<file path="src/rtl/mem_access_ctrl.sv">
// Burst memory access sequencer for the two on-chip BRAM blocks.
// Accepts one command at a time and walks the address range one word per
// cycle, driving the {block, write} enable code, address and write data.
// Read words are realigned to the BRAM read latency by a valid-bit shift
// register and returned with the block selected at command time.
module mem_access_ctrl #(
    parameter int ADDR_W = 10,
    parameter int DATA_W = 32,
    parameter int LEN_W  = 8,
    parameter int RD_LAT = 1
) (
    input  logic              clk,
    input  logic              rst,
    input  logic              cmd_valid,
    output logic              cmd_ready,
    input  logic              cmd_write,
    input  logic              cmd_block,
    input  logic [ADDR_W-1:0] cmd_addr,
    input  logic [LEN_W-1:0]  cmd_len,
    input  logic              wr_valid,
    output logic              wr_ready,
    input  logic [DATA_W-1:0] wr_data,
    output logic              rd_valid,
    output logic [DATA_W-1:0] rd_data,
    input  logic [DATA_W-1:0] block1_dout,
    input  logic [DATA_W-1:0] block2_dout,
    output logic [1:0]        memoryena,
    output logic [ADDR_W-1:0] mem_addr,
    output logic [DATA_W-1:0] mem_din,
    output logic              busy,
    output logic              done
);

    typedef enum logic [1:0] {
        ST_IDLE  = 2'd0,
        ST_WRITE = 2'd1,
        ST_READ  = 2'd2,
        ST_DRAIN = 2'd3
    } state_t;

    localparam logic [ADDR_W-1:0] ADDR_ZERO = {ADDR_W{1'b0}};
    localparam logic [ADDR_W-1:0] ADDR_ONE  = {{(ADDR_W-1){1'b0}}, 1'b1};
    localparam logic [LEN_W-1:0]  LEN_ZERO  = {LEN_W{1'b0}};
    localparam logic [LEN_W-1:0]  LEN_ONE   = {{(LEN_W-1){1'b0}}, 1'b1};
    localparam logic [DATA_W-1:0] DATA_ZERO = {DATA_W{1'b0}};
    localparam logic [RD_LAT-1:0] PIPE_ZERO = {RD_LAT{1'b0}};

    // Registered state
    state_t              state_r;
    logic                blk_r;       // block latched at command time
    logic [LEN_W-1:0]    cnt_r;       // words remaining after the current one
    logic [ADDR_W-1:0]   addr_r;      // next address to present
    logic                issue_r;     // a read address is on the bus this cycle
    logic [RD_LAT-1:0]   pipe_r;      // read-valid alignment shift register
    logic [1:0]          memoryena_r;
    logic [ADDR_W-1:0]   mem_addr_r;
    logic [DATA_W-1:0]   mem_din_r;
    logic                rd_valid_r;
    logic [DATA_W-1:0]   rd_data_r;
    logic                done_r;
    logic                cmd_ready_r;
    logic                wr_ready_r;
    logic                busy_r;

    // Next-state values
    state_t              state_nxt_s;
    logic                blk_nxt_s;
    logic [LEN_W-1:0]    cnt_nxt_s;
    logic [ADDR_W-1:0]   addr_nxt_s;
    logic                issue_nxt_s;
    logic [RD_LAT-1:0]   pipe_nxt_s;
    logic [RD_LAT-1:0]   pipe_shift_s;
    logic [1:0]          memoryena_nxt_s;
    logic [ADDR_W-1:0]   mem_addr_nxt_s;
    logic [DATA_W-1:0]   mem_din_nxt_s;
    logic                rd_valid_nxt_s;
    logic [DATA_W-1:0]   rd_data_nxt_s;
    logic                done_nxt_s;
    logic                wr_accept_s;

    // A read issue on the bus this cycle enters the shift register; after
    // RD_LAT stages its bit lines up with the BRAM output of that address.
    generate
        if (RD_LAT == 1) begin : g_pipe_one
            assign pipe_shift_s = issue_r;
        end else begin : g_pipe_many
            assign pipe_shift_s = {pipe_r[RD_LAT-2:0], issue_r};
        end
    endgenerate

    assign wr_accept_s = wr_valid && wr_ready_r;

    // Next-state, address/count and output-register computation.
    always_comb begin
        state_nxt_s     = state_r;
        blk_nxt_s       = blk_r;
        cnt_nxt_s       = cnt_r;
        addr_nxt_s      = addr_r;
        issue_nxt_s     = 1'b0;
        pipe_nxt_s      = pipe_shift_s;
        memoryena_nxt_s = 2'b00;
        mem_addr_nxt_s  = mem_addr_r;
        mem_din_nxt_s   = mem_din_r;
        done_nxt_s      = 1'b0;
        rd_valid_nxt_s  = pipe_r[RD_LAT-1];

        // Capture uses the latched block so a later command cannot steer
        // an in-flight word to the wrong source.
        if (pipe_r[RD_LAT-1]) begin
            rd_data_nxt_s = blk_r ? block2_dout : block1_dout;
        end else begin
            rd_data_nxt_s = rd_data_r;
        end

        case (state_r)
            ST_IDLE: begin
                if (cmd_valid) begin
                    blk_nxt_s       = cmd_block;
                    cnt_nxt_s       = cmd_len;
                    memoryena_nxt_s = {cmd_block, 1'b0};
                    if (cmd_write) begin
                        addr_nxt_s  = cmd_addr;
                        state_nxt_s = ST_WRITE;
                    end else begin
                        // First read address goes out on the acceptance edge.
                        mem_addr_nxt_s = cmd_addr;
                        addr_nxt_s     = cmd_addr + ADDR_ONE;
                        issue_nxt_s    = 1'b1;
                        if (cmd_len == LEN_ZERO) begin
                            state_nxt_s = ST_DRAIN;
                        end else begin
                            state_nxt_s = ST_READ;
                        end
                    end
                end else begin
                    memoryena_nxt_s = 2'b00;
                end
            end

            ST_WRITE: begin
                if (wr_accept_s) begin
                    memoryena_nxt_s = {blk_r, 1'b1};
                    mem_addr_nxt_s  = addr_r;
                    mem_din_nxt_s   = wr_data;
                    addr_nxt_s      = addr_r + ADDR_ONE;
                    if (cnt_r == LEN_ZERO) begin
                        state_nxt_s = ST_IDLE;
                        done_nxt_s  = 1'b1;
                    end else begin
                        cnt_nxt_s = cnt_r - LEN_ONE;
                    end
                end else begin
                    memoryena_nxt_s = {blk_r, 1'b0};
                end
            end

            ST_READ: begin
                memoryena_nxt_s = {blk_r, 1'b0};
                mem_addr_nxt_s  = addr_r;
                addr_nxt_s      = addr_r + ADDR_ONE;
                issue_nxt_s     = 1'b1;
                cnt_nxt_s       = cnt_r - LEN_ONE;
                if (cnt_r == LEN_ONE) begin
                    state_nxt_s = ST_DRAIN;
                end else begin
                    state_nxt_s = ST_READ;
                end
            end

            ST_DRAIN: begin
                memoryena_nxt_s = 2'b00;
                if (!issue_r && (pipe_r == PIPE_ZERO)) begin
                    state_nxt_s = ST_IDLE;
                    done_nxt_s  = 1'b1;
                end else begin
                    state_nxt_s = ST_DRAIN;
                end
            end

            default: begin
                state_nxt_s = ST_IDLE;
            end
        endcase
    end

    // FSM state register.
    always_ff @(posedge clk) begin
        if (rst) begin
            state_r <= ST_IDLE;
        end else begin
            state_r <= state_nxt_s;
        end
    end

    // Datapath, read pipeline and registered outputs.
    always_ff @(posedge clk) begin
        if (rst) begin
            blk_r       <= 1'b0;
            cnt_r       <= LEN_ZERO;
            addr_r      <= ADDR_ZERO;
            issue_r     <= 1'b0;
            pipe_r      <= PIPE_ZERO;
            memoryena_r <= 2'b00;
            mem_addr_r  <= ADDR_ZERO;
            mem_din_r   <= DATA_ZERO;
            rd_valid_r  <= 1'b0;
            rd_data_r   <= DATA_ZERO;
            done_r      <= 1'b0;
            cmd_ready_r <= 1'b1;
            wr_ready_r  <= 1'b0;
            busy_r      <= 1'b0;
        end else begin
            blk_r       <= blk_nxt_s;
            cnt_r       <= cnt_nxt_s;
            addr_r      <= addr_nxt_s;
            issue_r     <= issue_nxt_s;
            pipe_r      <= pipe_nxt_s;
            memoryena_r <= memoryena_nxt_s;
            mem_addr_r  <= mem_addr_nxt_s;
            mem_din_r   <= mem_din_nxt_s;
            rd_valid_r  <= rd_valid_nxt_s;
            rd_data_r   <= rd_data_nxt_s;
            done_r      <= done_nxt_s;
            cmd_ready_r <= (state_nxt_s == ST_IDLE);
            wr_ready_r  <= (state_nxt_s == ST_WRITE);
            busy_r      <= (state_nxt_s != ST_IDLE) || issue_nxt_s ||
                           (pipe_nxt_s != PIPE_ZERO);
        end
    end

    assign cmd_ready = cmd_ready_r;
    assign wr_ready  = wr_ready_r;
    assign memoryena = memoryena_r;
    assign mem_addr  = mem_addr_r;
    assign mem_din   = mem_din_r;
    assign rd_valid  = rd_valid_r;
    assign rd_data   = rd_data_r;
    assign done      = done_r;
    assign busy      = busy_r;

endmodule

</file>
<file path="config.mk">
export PLATFORM = asap7
export DESIGN_NAME = mem_access_ctrl
export DESIGN_NICKNAME = d
export VERILOG_FILES = /design/src/rtl/mem_access_ctrl.sv
export SDC_FILE = /design/constraint.sdc
export NUM_CORES = 1
export LEC_CHECK = 0
export BUFFER_PORTS_ARGS = -buffer_cell BUFx2_ASAP7_75t_R
export CELL_PAD_IN_SITES_DETAIL_PLACEMENT = 2
export CELL_PAD_IN_SITES_GLOBAL_PLACEMENT = 2
export CORE_MARGIN = 1
export CORE_UTILIZATION = 35
export CORNER = TC
export CTS_BUF_LIST = BUFx4_ASAP7_75t_R BUFx8_ASAP7_75t_R BUFx16f_ASAP7_75t_R
export DETAILED_ROUTE_END_ITERATION = 16
export PLACE_DENSITY_LB_ADDON = 0.1
export SYNTH_ARGS = -nofsm -noshare
export SYNTH_HDL_FRONTEND = slang
export SYNTH_SLANG_ARGS = --single-unit
</file>
<file path="constraint.sdc">
# times in ps, capacitances in fF
create_clock -name clk -period 475 [get_ports clk]
set_input_delay 23.75 -clock clk [delete_from_list [all_inputs] [get_ports clk]]
set_output_delay 23.75 -clock clk [all_outputs]
set_load 5 [all_outputs]
</file>
## Yosys cells after proc, flatten, opt, wreduce, memory -nomap -nowiden

Index checks and enable logic that the tools add are counted.

| storage, ports and cells | value |
|---|---|
| memories | 0 |
| input port bits | 120 |
| bits in read-only memories | 0 |
| output and inout port bits | 81 |
| memory bits (writable) | 0 |
| latch bits | 0 |
| logic and storage cells | 75 |
| flip-flop bits (word level) | 104 |

| operators by class | value |
|---|---|
| reductions and logical operators | 16 |
| mux-type cells | 31 |
| $mul | 0 |
| shift operators | 0 |
| equal/unequal tests | 9 |
| bitwise operators | 1 |
| order comparisons | 0 |
| add/sub/neg operators | 3 |
| divide/modulo/power cells | 0 |

Operators with widths:

| operator | number |
|---|---|
| $mux W10 | 6 |
| $pmux W10 S3 | 2 |
| $mux W32 | 1 |
| $mux W8 | 3 |
| $pmux W8 S3 | 1 |
| $add A10 B1 Y10 const B | 2 |
| $logic_not A8 Y1 | 2 |
| $pmux W2 S4 | 2 |
| $mux W2 | 6 |
| $eq A8 B1 Y1 const B | 1 |
| $mux W1 | 8 |
| $ne A2 B2 Y1 const B | 4 |
| $reduce_and A4 Y1 | 2 |
| $sub A8 B1 Y8 const B | 1 |
| $eq A2 B1 Y1 const B | 2 |
| $eq A2 B2 Y1 const B | 2 |
| $logic_not A2 Y1 | 2 |
| $pmux W1 S2 | 2 |
| $reduce_and A2 Y1 | 2 |
| $reduce_and A3 Y1 | 1 |
| $reduce_bool A3 Y1 | 1 |
| $logic_and A1 B1 Y1 | 2 |
| $logic_or A1 B1 Y1 | 2 |
| $reduce_bool A2 Y1 | 1 |
| other kinds (2) | 2 |

## Longest topological paths before layout

Gate-level depths: netlist of run 1.

| depth | value |
|---|---|
| word-level depth | 8 |
| depth in mapped cells | 8 |
| gate-level depth less buffers | 5 |

## Worst setup path before layout of run 1

Ideal clock, no wire load.

| timing path | value |
|---|---|
| path type | register to register |
| start point | register cnt_r[1] |
| end point | register cnt_r[7] |
| data required time | 454.8 ps |
| setup time | 20.2 ps |
| arrival | 238.0 ps |
| cell stages (with the launch flop) | 6 |
| period minus slack after synthesis | 258.1 ps |
| buffers on the path | 0 |
| path slack | 216.9 ps |
| cell sequence | DFFHQNx1 -> AND5x1 -> AND3x1 -> XNOR2x1 -> AO221x1 -> AND3x2 |

| on the way | value |
|---|---|
| word-level cells in the longest chain between the ends | 4 |
| elaborated cells on any way between the ends | 7 |
| classes of those cells | 1 x add/sub; 1 x eq/ne; 3 x mux; 2 x reduce/logical |

Ends and longest elaborated chain:

| item | line | text |
|---|---|---|
| start: declaration | 51 | `logic [LEN_W-1:0] cnt_r;` |
| start signal: assignment | 214 | `cnt_r <= cnt_nxt_s;` |
| $sub A8 B1 Y8 | 150, 162 |  |
| $mux W8 | 146 | `if (cnt_r == LEN_ZERO) begin` |
| $mux W8 | 141 | `if (wr_accept_s) begin` |
| $pmux W8 S3 | 115 | `case (state_r)` |

Parallel ways exist; a longest one is shown, timed or not. The select of a mux whose other input is x is not followed.
A chain may end at the register's enable or synchronous reset.

## Final worst setup path of run 1

| timing path | value |
|---|---|
| start point | register state_r[0] |
| end point | register mem_addr_r[7] (netlist: mem_addr[7]) |

| on the way | value |
|---|---|
| word-level cells in the longest chain between the ends | 3 |
| elaborated cells on any way between the ends | 9 |
| classes of those cells | 5 x eq/ne; 1 x mux; 3 x reduce/logical |

Ends and longest elaborated chain:

| item | line | text |
|---|---|---|
| start: declaration | 49 | `state_t state_r;` |
| start signal: assignment | 191 | `state_r <= state_nxt_s;` |
| $eq A2 B1 Y1, or another cell as far along | 115 |  |
| $ne A2 B2 Y1 (no line) or $reduce_bool A3 Y1 (tied branches) | -- |  |
| $reduce_and A4 Y1 (no line) | -- |  |
| end signal: assignment | 219 | `mem_addr_r <= mem_addr_nxt_s;` |
| end: declaration | 56 | `logic [ADDR_W-1:0] mem_addr_r;` |

Parallel ways exist; a longest one is shown, timed or not.

==> results of run 1 <==
==> per-layer routing <==
metal | global-route usage (%) | share of wire, %
M5 | 2.94 | 4.7
M4 | 2.47 | 6.1
M7 | 0 | 0
M2 | 19.5 | 41
M3 | 18.2 | 48
M6 | 0 | 0
==> sequential cells by signal (all words and copies together) (netlist names) <==
register,count
mem_din,32
rd_data,32
addr_r,10
mem_addr,10
cnt_r,8
memoryena,2
state_r,2
blk_r,1
busy,1
cmd_ready,1
done,1
issue_r,1
pipe_r,1
rd_valid,1
wr_ready,1
==> power breakdown <==
group	total, mW	internal, mW	switching, mW	leakage (nW)
combinational	0.178	0.0819	0.0961	66.1
sequential	0.305	0.285	0.0201	23.1
clock	0.165	0.0692	0.0956	2.67
==> worst max-delay path, stage by stage (launching register included) <==
cell and delay, ps:
DFFHQNx1 109, OR4x1 79, AO32x1 98, NAND2x1 28, OA211x2 31
==> worst max-delay path by stage <==
stage	from	end	slack [ps]	cells after the start
finish	state_r[0]$_SDFF_PP0_	mem_addr[7]$_SDFFE_PP0P_	111	4
global route	state_r[0]$_SDFF_PP0_	cnt_r[7]$_SDFFE_PP0P_	96	5
floorplan	cnt_r[1]$_SDFFE_PP0P_	cnt_r[7]$_SDFFE_PP0P_	217	5
detailed placement	state_r[0]$_SDFF_PP0_	cnt_r[7]$_SDFFE_PP0P_	107	5
global placement	state_r[0]$_SDFF_PP0_	cnt_r[7]$_SDFFE_PP0P_	116	5
CTS	state_r[0]$_SDFF_PP0_	cnt_r[7]$_SDFFE_PP0P_	109	5
==> cells by family (layout without fill, tap and decap cells) <==
| group | after synthesis | count (layout) | share of synthesized area, % |
|---|---|---|---|
| DFF | 104 | 104 | 37.6 |
| and+or+nand+nor | 153 | 153 | 18.0 |
| xor gates and xnor gates | 10 | 10 | 2.03 |
| AOI/OAI and AO/OA | 196 | 196 | 30.4 |
| buffers and inverters | 173 | 426 | 12.0 |
==> cell type report <==
class                           instances  area (um^2)
Fill cell                            1550          122
Clock inverter                          5        0.904
Timing Repair Buffer                  283         20.7
Multi-Input combinational cell        359         40.6
Clock buffer                           11         1.56
Sequential cell                       104         30.3
Inverter                              127         5.60
Tap cell                              110         3.21
==> metrics by stage <==
step                      power [mW]  setup WS [ps]  utilization [%]
after floorplan                0.446            217                -
after global placement         0.484            116             42.2
after detailed placement       0.486            107             42.2
after CTS                      0.653            109             45.7
after global routing           0.669           96.0             45.8
final                          0.648            111             45.8
==> cells in the mapped netlist, types with 2 or more instances <==
master,instances
BUFx4f,2
AND2x2,11
AOI211x1,38
DFFHQNx1,104
OR2x2,35
XOR2x2,3
INVx1,125
OA21x2,17
NOR2x1,19
OA211x2,75
AO22x1,2
XNOR2x1,2
NAND3x1,2
OAI21x1,10
BUFx6f,8
AO221x1,5
AO21x1,28
AND4x1,4
OR3x1,6
OR4x1,3
AND5x1,4
AO32x1,4
AND3x1,11
OR5x1,3
BUFx2,35
AOI221x1,2
AOI21x1,12
XNOR2x2,5
NAND2x1,48
==> cell usage in the layout, fill, tap and decap left out, types with 17 or more instances in the layout <==
cell and count:
BUFx2 278, INVx1 125, DFFHQNx1 103, OA211x2 75
NAND2x1 48, AOI211x1 38, OR2x2 35, AO21x1 28
NOR2x1 19, OA21x2 17
==> results.json, run 1 <==
{
  "outcome": "finished clean",
  "peakVddDrop_v": 0.00157,
  "core_um2": 225,
  "critical_path_class": "flop to flop",
  "hold_path_depth": 4,
  "std_cell_rows": 55,
  "cts-root-buf": "BUFx4",
  "worst_r2r_startpoint": "state_r[0]$_SDFF_PP0_",
  "num_vias": 6627,
  "synthesis.yosys.warnings": 1,
  "die-width_um": 17.2,
  "layoutNonFillerInstCount": 999,
  "clock.fmax_mhz": 2750,
  "timing.slew.headroom_pct": 23.3,
  "post_cts_sizing": 0,
  "synth_sequential_area_ratio_pct": 37.6,
  "route.antenna.remaining_nets": 0,
  "clk-insertion-delay-late_ps": 67,
  "grt_first_pass_wirelength_um": 3420,
  "grt_pass1_vias": 6918,
  "post_synth.cell_area_avg_um2": 0.127,
  "layout_min_cycle_time_ps": 364,
  "final_routed_wire_length_divided_by_cell_count_um": 2.17,
  "synthFlopType": "DFFHQNx1",
  "initialDrtViolationCount": 97,
  "synth_area_leaders": "DFFHQNx1 (38%), OA211x2 (11%), AOI211x1 (8.3%)",
  "cts_post_setup_buffers_inserted": 0,
  "critical_path.startpoint_type": "flop",
  "placed_area_um2": 94.8,
  "maximum_level_of_the_cts_h_tree": 3,
  "layout-drive-gt1-share_pct": 51.3,
  "rr_endpoint": "mem_addr[7]$_SDFFE_PP0P_",
  "setup_tns_ps": 0,
  "wl_m4_um": 132,
  "clk_pin_slew_ps": 32,
  "tritoncts.num_buffers": 9,
  "report.final.hold_viol_count": 0,
  "netlist_instances": 636,
  "worst-slew-pin-transition_ps": 245,
  "timing.hold.ws_ps": 4.81,
  "timing.critical_path.to_type": "flop",
  "fp.dieArea_um2": 295,
  "min-delay-path-class": "input pin to flop",
  "synth_top_cell_area_share_pct": 37.6,
  "initial_core_util_pct": 35.9,
  "detail_route.wirelength.m2_um": 896,
  "holdBufCountCts": 75,
  "ys_seq_elements": 104,
  "ios": 201,
  "finalMaxSlewViolations": 0,
  "period_share_pct": 76.6,
  "global_route.overflow_total": 0,
  "synth.distinct_cells": 42,
  "total_leakage_power_nw": 91.9,
  "pin_count_of_the_biggest_net_entering_global_routing": 65,
  "place.gp.congestion": 0.541,
  "timing.final.setup_violations": 0,
  "synth-async-reset-ratio_pct": 0,
  "grt_setup_unrepaired": "no",
  "max_cap_viol_count": 0,
  "worst_ep_required_time_ps": 530,
  "m3_routed_wl_um": 1030,
  "r2r_setup_slack_ps": 111,
  "flow.area_growth_from_synthesis_pct": 27.7,
  "clock-skew-final_ps": 4.29,
  "critPathMaxFanout": 20,
  "grt.total_usage_pct": 8.87,
  "netlist.top_cell.by_area": "DFFHQNx1",
  "drt-pass1-iter-count": 3,
  "r2r_cells": 4,
  "numClockSinks": 104,
  "avgViaCountPerCell": 6.63,
  "fp.dieH_um": 17.2,
  "final_design_area_no_fill_um2": 103,
  "wirelength_um": 2170,
  "synth.net_count": 756,
  "syn-cell-area_um2": 80.6,
  "data_arrival_time_at_the_worst_slack_endpoint_ps": 419,
  "final_nets": 1004,
  "clock_path_buffers": 2,
  "min_from": "cmd_len[0]",
  "port_buffers": 200,
  "clock_tree_from_tritoncts": "done",
  "detailedPlacementHpwl_um": 1600,
  "antenna_cells_inserted": 0,
  "detail_route.drc_violations": 0,
  "holdPathEnd": "cnt_r[0]$_SDFFE_PP0P_",
  "power.density_cell_area_nw_per_um2": 6300,
  "placedCellCount": 905
}
Power figures use the tool's default switching activity.
==> inputs of run 2 (changes only) <==
Settings changed: ABC_AREA from default to 1, CORE_UTILIZATION 35 to 31.
Clock period 475 ps to 340 ps, I/O delays scaled along.
==> results.json, run 2 <==
{
  "clock-skew-final_ps": 5.38,
  "internal_power_mw": 0.612,
  "data_arrival_time_at_the_worst_slack_endpoint_ps": 379,
  "register_area_um2": 30.3,
  "die-width_um": 17.6,
  "clk-insertion-delay-late_ps": 69,
  "total_leakage_power_nw": 103,
  "num_vias": 7061,
  "num-fill-cells": 1762,
  "netlist_instances": 621,
  "power.density_cell_area_nw_per_um2": 8300,
  "drt-pass1-iter-count": 2,
  "fp.dieH_um": 17.6,
  "ios": 201,
  "critical_path.startpoint_type": "flop",
  "detail_route.drc_violations": 0,
  "final_design_area_no_fill_um2": 110,
  "grt_first_pass_wirelength_um": 3700,
  "wl_m4_um": 170,
  "timing.slew.headroom_pct": 70.0,
  "grt_pass1_vias": 7234,
  "synthFlopType": "DFFHQNx1",
  "timing.final.setup_violations": 0,
  "max_cap_viol_count": 0,
  "combined_area_of_the_multi_input_logic_cells_um2": 37.9,
  "detail_route.wirelength.m2_um": 1010,
  "mostFrequentLayoutCells": "BUFx2 (413), INVx1 (104), DFFHQNx1 (104)",
  "worst-slew-pin-transition_ps": 96.1,
  "power_frac_seq_pct": 45.1,
  "clock_tree_from_tritoncts": "done",
  "grt.total_usage_pct": 9.40,
  "share_comb_of_total_power_pct": 30.3,
  "route.antenna.remaining_nets": 0,
  "pin_count_of_the_biggest_net_entering_global_routing": 34,
  "m3_routed_wl_um": 1220,
  "r2r_setup_slack_ps": 19,
  "synth_area_leaders": "DFFHQNx1 (40%), OA21x2 (10%), AO21x1 (6.6%)",
  "swShare_pct": 33.1,
  "clock.fmax_mhz": 3110,
  "critPathMaxFanout": 12,
  "maximum_level_of_the_cts_h_tree": 3,
  "detailedPlacementHpwl_um": 1640,
  "layout-drive-gt1-share_pct": 58.8,
  "antenna_cells_inserted": 0,
  "synth.net_count": 741,
  "final_routed_wire_length_divided_by_cell_count_um": 2.19,
  "min-delay-path-class": "input pin to flop",
  "place.gp.congestion": 0.533,
  "report.final.hold_viol_count": 0,
  "layout_commonest_cell": "BUFx2",
  "setup_tns_ps": 0,
  "timing.hold.ws_ps": 2.84,
  "finalMaxSlewViolations": 0,
  "synthesis.yosys.warnings": 1,
  "switching_power_mw": 0.302,
  "port_buffers": 200,
  "timing.critical_path.to_type": "flop",
  "synth.most_common_cell": "INVx1",
  "synth_top_cell_area_share_pct": 40.0,
  "avgViaCountPerCell": 6.17,
  "outcome": "finished clean",
  "flow.area_growth_from_synthesis_pct": 45.5,
  "worst_ep_required_time_ps": 398,
  "period_share_pct": 94.4,
  "initialDrtViolationCount": 115,
  "clk_pin_slew_ps": 34,
  "placed_area_um2": 92.2,
  "initial_core_util_pct": 31.6,
  "post_synth.cell_area_avg_um2": 0.122,
  "core_um2": 239,
  "std_cell_rows": 57,
  "cts-root-buf": "BUFx4",
  "critical_path_class": "flop to flop",
  "synth.distinct_cells": 28,
  "fp.dieArea_um2": 311,
  "synth-async-reset-ratio_pct": 0,
  "clock_path_buffers": 2,
  "final_nets": 1145,
  "grt_setup_unrepaired": "no",
  "netlist.top_cell.by_area": "DFFHQNx1",
  "wirelength_um": 2510,
  "syn-cell-area_um2": 75.7,
  "peakVddDrop_v": 0.00220,
  "layout_min_cycle_time_ps": 321,
  "numClockSinks": 104,
  "clock_power_share_pct": 24.6,
  "p_total_mw": 0.915,
  "synth_sequential_area_ratio_pct": 40.0,
  "ys_seq_elements": 104,
  "synth.cells.most_frequent": "INVx1 (105), DFFHQNx1 (104), OA21x2 (76)",
  "tritoncts.num_buffers": 9,
  "global_route.overflow_total": 0
}
==> run 2: per-stage QoR <==
| stage | std cells | setup WS [ps] | utilization (%) |
|---|---|---|---|
| floorplan | 621 | 43.9 | - |
| global placement | 914 | 15.8 | 38.5 |
| detailed placement | 914 | 8.61 | 38.5 |
| CTS | 1117 | 5.16 | 45.2 |
| global route | 1144 | 1.36 | 46.1 |
| finish | 1144 | 18.9 | 46.1 |
==> run 2: power by group through the flow <==
stage | clock, mW | sequential (mW) | combinational, mW
2_1_floorplan | 0 | 0.426 | 0.179
3_3_place_gp | 0 | 0.429 | 0.232
3_5_place_dp | 0 | 0.429 | 0.234
4_1_cts | 0.227 | 0.413 | 0.271
5_1_grt | 0.239 | 0.414 | 0.291
6_report | 0.225 | 0.413 | 0.277
==> run 2: worst paths after layout <==
check	from	endpoint	depth (start not counted)
worst min register to register	issue_r$_SDFF_PP0_	pipe_r$_SDFF_PP0_	1
worst max register to register	state_r[1]$_SDFF_PP0_	addr_r[5]$_SDFFE_PP0P_	10
worst min-delay path	cmd_addr[4]	addr_r[4]$_SDFFE_PP0P_	5
worst max-delay path	state_r[1]$_SDFF_PP0_	addr_r[5]$_SDFFE_PP0P_	10
==> run 2: critical path: stages (launching register included) <==
cell and delay, ps:
DFFHQNx1 72, INVx2 20, NOR2x2 22, INVx3 17, NOR2x2 15, INVx3 19, NAND2x2 39, INVx3 29
AOI21x1 25, OA21x2 28, OA21x2 21
==> run 2: repair_timing <==
item / CTS / global route
endpoints found under the setup margin: 0 / 6
hold buffers: 187 / 26
setup buffers: 0 / 1
resized for setup: 0 / 1
hold endpoints to repair: 90 / 18
==> run 2: cell type report <==
cell class | count | share of cell area, %
clock buffers | 10 | 1.12
inverters | 110 | 4.48
repair buffers | 427 | 28.5
flip-flops and latches | 104 | 27.5
well taps | 114 | 3.02
clock inverters | 6 | 0.992
multi-input cells | 373 | 34.4
==> run 2: logic make-up after synthesis <==
group	synth area share (%)
AO/OA/AOI/OAI	31.0
XOR/XNOR	1.48
buffers and inverters	9.89
flip-flops	40.0
AND/OR/NAND/NOR	17.5
==> run 2: per-layer routing <==
| metal | track usage (%) | share of wire [%] |
|---|---|---|
| M2 | 21.3 | 40 |
| M3 | 19.5 | 49 |
| M4 | 2.03 | 6.8 |
| M5 | 2.80 | 4.2 |
| M6 | 0 | 0 |
| M7 | 0 | 0 |
==> inputs of run 3 (changes only) <==
Settings changed: BUFFER_PORTS_ARGS -buffer_cell BUFx2_ASAP7_75t_R to -buffer_cell BUFx4_ASAP7_75t_R, CORE_UTILIZATION 31 to 28.
Clock period 340 ps to 295 ps, I/O delays scaled along.
==> results.json, run 3 (same netlist as run 2, synthesis figures left out) <==
{
  "maximum_level_of_the_cts_h_tree": 3,
  "place.gp.congestion": 0.531,
  "core_um2": 266,
  "numClockSinks": 104,
  "rr_endpoint": "addr_r[6]$_SDFFE_PP0P_",
  "worst-slew-pin-transition_ps": 94.6,
  "fp.dieH_um": 18.4,
  "peakVddDrop_v": 0.00311,
  "detailedPlacementHpwl_um": 1650,
  "clock-skew-final_ps": 4.86,
  "grt_setup_unrepaired": "yes",
  "fp.dieArea_um2": 340,
  "pin_count_of_the_biggest_net_entering_global_routing": 50,
  "clock_path_buffers": 2,
  "max_stage_delay_ps": 71,
  "placed_area_um2": 98.5,
  "layout_commonest_cell": "BUFx4",
  "final_design_area_no_fill_um2": 111,
  "initialDrtViolationCount": 58,
  "clk_pin_slew_ps": 32,
  "layout-drive-gt1-share_pct": 55.8,
  "die-width_um": 18.4,
  "critical_path.startpoint_type": "flop",
  "clk-insertion-delay-late_ps": 68,
  "outcome": "finished clean",
  "min_from": "cmd_len[3]",
  "ios": 201,
  "worst_ep_required_time_ps": 349,
  "critical_path_class": "flop to flop",
  "mostFrequentLayoutCells": "BUFx4 (209), BUFx2 (141), INVx1 (104), DFFHQNx1 (104), OA21x2 (76)",
  "critPathMaxFanout": 7,
  "worst_r2r_startpoint": "state_r[1]$_SDFF_PP0_",
  "min-delay-path-class": "input pin to flop",
  "global_route.overflow_total": 0,
  "num-fill-cells": 1715,
  "avgViaCountPerCell": 6.12,
  "total_leakage_power_nw": 110,
  "finalMaxSlewViolations": 0,
  "r2r_setup_slack_ps": 6,
  "period_share_pct": 97.9,
  "power.density_cell_area_nw_per_um2": 9550,
  "p_total_mw": 1.06,
  "grt.total_usage_pct": 8.11,
  "port_buffers": 200,
  "hold_path_depth": 4,
  "layout_min_cycle_time_ps": 289,
  "wirelength_um": 2310,
  "antenna_cells_inserted": 0,
  "cts-root-buf": "BUFx4",
  "initial_core_util_pct": 28.5,
  "r2r_cells": 11,
  "crit_path_top_delay_cell": "DFFHQNx1",
  "max_cap_viol_count": 0,
  "final_nets": 1074,
  "flow.area_growth_from_synthesis_pct": 46.9,
  "grt_first_pass_wirelength_um": 3560,
  "drt-pass1-iter-count": 3,
  "route.antenna.remaining_nets": 0,
  "clock_tree_from_tritoncts": "done",
  "std_cell_rows": 60,
  "holdPathEnd": "cnt_r[3]$_SDFFE_PP0P_",
  "timing.critical_path.to_type": "flop",
  "worstPathCellList": "INVx2 > NOR2x2 > INVx3 > NOR2x2 > INVx3 > NAND2x2 > BUFx3 > OAI21x1 > NOR2x1 > NAND2x1 > AOI21x1",
  "data_arrival_time_at_the_worst_slack_endpoint_ps": 343,
  "grt_pass1_vias": 6811,
  "timing.slew.headroom_pct": 70.4,
  "tritoncts.num_buffers": 9,
  "num_vias": 6599,
  "final_routed_wire_length_divided_by_cell_count_um": 2.14,
  "detail_route.drc_violations": 0,
  "timing.final.setup_violations": 0,
  "report.final.hold_viol_count": 0,
  "clock.fmax_mhz": 3460
}
-- run 3: changes by cell type in the layout (fill, tap and decap cells not counted) --
cell    delta
BUFx2    -272
BUFx10     +1
BUFx8      +1
INVx8      -1
BUFx4    +200
-- run 3: stage by stage --
| stage | hold slack, ps | setup TNS (ps) | cells | util (%) | setup WS, ps |
|---|---|---|---|---|---|
| global placement | 49.6 | 0 | 921 | 37.0 | 10.1 |
| floorplan | 25.6 | 0 | 621 | - | 1.29 |
| detailed placement | 49.7 | 0 | 921 | 37.0 | 2.16 |
| CTS | 0.0386 | 0 | 1059 | 41.3 | 1.02 |
| finish | 3.94 | 0 | 1079 | 41.8 | 6.24 |
| global route | -0.0559 | -13.0 | 1079 | 41.8 | -7.08 |
-- run 3: repair_timing --
action	in CTS	in global routing
hold buffers	122	19
hold endpoints to repair	79	19
setup buffers	0	1
setup endpoints to repair	0	7
gates resized for setup	0	1
-- run 3: report_power, final --
| part | total, mW | internal (mW) | leakage, nW | switching (mW) |
|---|---|---|---|---|
| clock | 0.258 | 0.101 | 2.48 | 0.157 |
| sequential | 0.475 | 0.454 | 23.1 | 0.0208 |
| combinational | 0.329 | 0.173 | 84.2 | 0.156 |
-- run 3: how the worst max path moves through the flow --
stage / from / endpoint / slack [ps] / depth (start not counted)
5_1_grt: state_r[1]$_SDFF_PP0_ / addr_r[6]$_SDFFE_PP0P_ / -7 / 11
4_1_cts: state_r[0]$_SDFF_PP0_ / cnt_r[4]$_SDFFE_PP0P_ / 1 / 8
2_1_floorplan: state_r[1]$_SDFF_PP0_ / cnt_r[7]$_SDFFE_PP0P_ / 1 / 11
3_3_place_gp: state_r[0]$_SDFF_PP0_ / cnt_r[6]$_SDFFE_PP0P_ / 10 / 8
6_report: state_r[1]$_SDFF_PP0_ / addr_r[6]$_SDFFE_PP0P_ / 6 / 11
3_5_place_dp: state_r[0]$_SDFF_PP0_ / cnt_r[0]$_SDFFE_PP0P_ / 2 / 8
-- run 3: metal layers --
metal  GRT usage [%]  routed length, um  share of wire (%)
M6                 0                  0                  0
M7                 0                  0                  0
M4              2.11                127                5.5
M3              16.3               1120                 48
M2              18.7                966                 42
M5              2.44                 97                4.2
-- run 3: cell type report --
type,count,area [um^2],share of cell area [%]
Clock buffer,11,1.41,1.27
Clock inverter,5,0.948,0.852
Inverter,110,4.94,4.44
Multi-Input combinational cell,373,37.9,34.1
Sequential cell,104,30.3,27.3
Tap cell,120,3.50,3.15
Timing Repair Buffer,356,32.2,28.9
-- run 3: critical path, delay by kind of cell, from the launching register on --
| kind | cells | cell delay, ps |
|---|---|---|
| buffers and inverters | 4 | 81 |
| DFF | 1 | 71 |
| and+or+nand+nor | 5 | 85 |
| AOI/OAI and AO/OA | 2 | 34 |
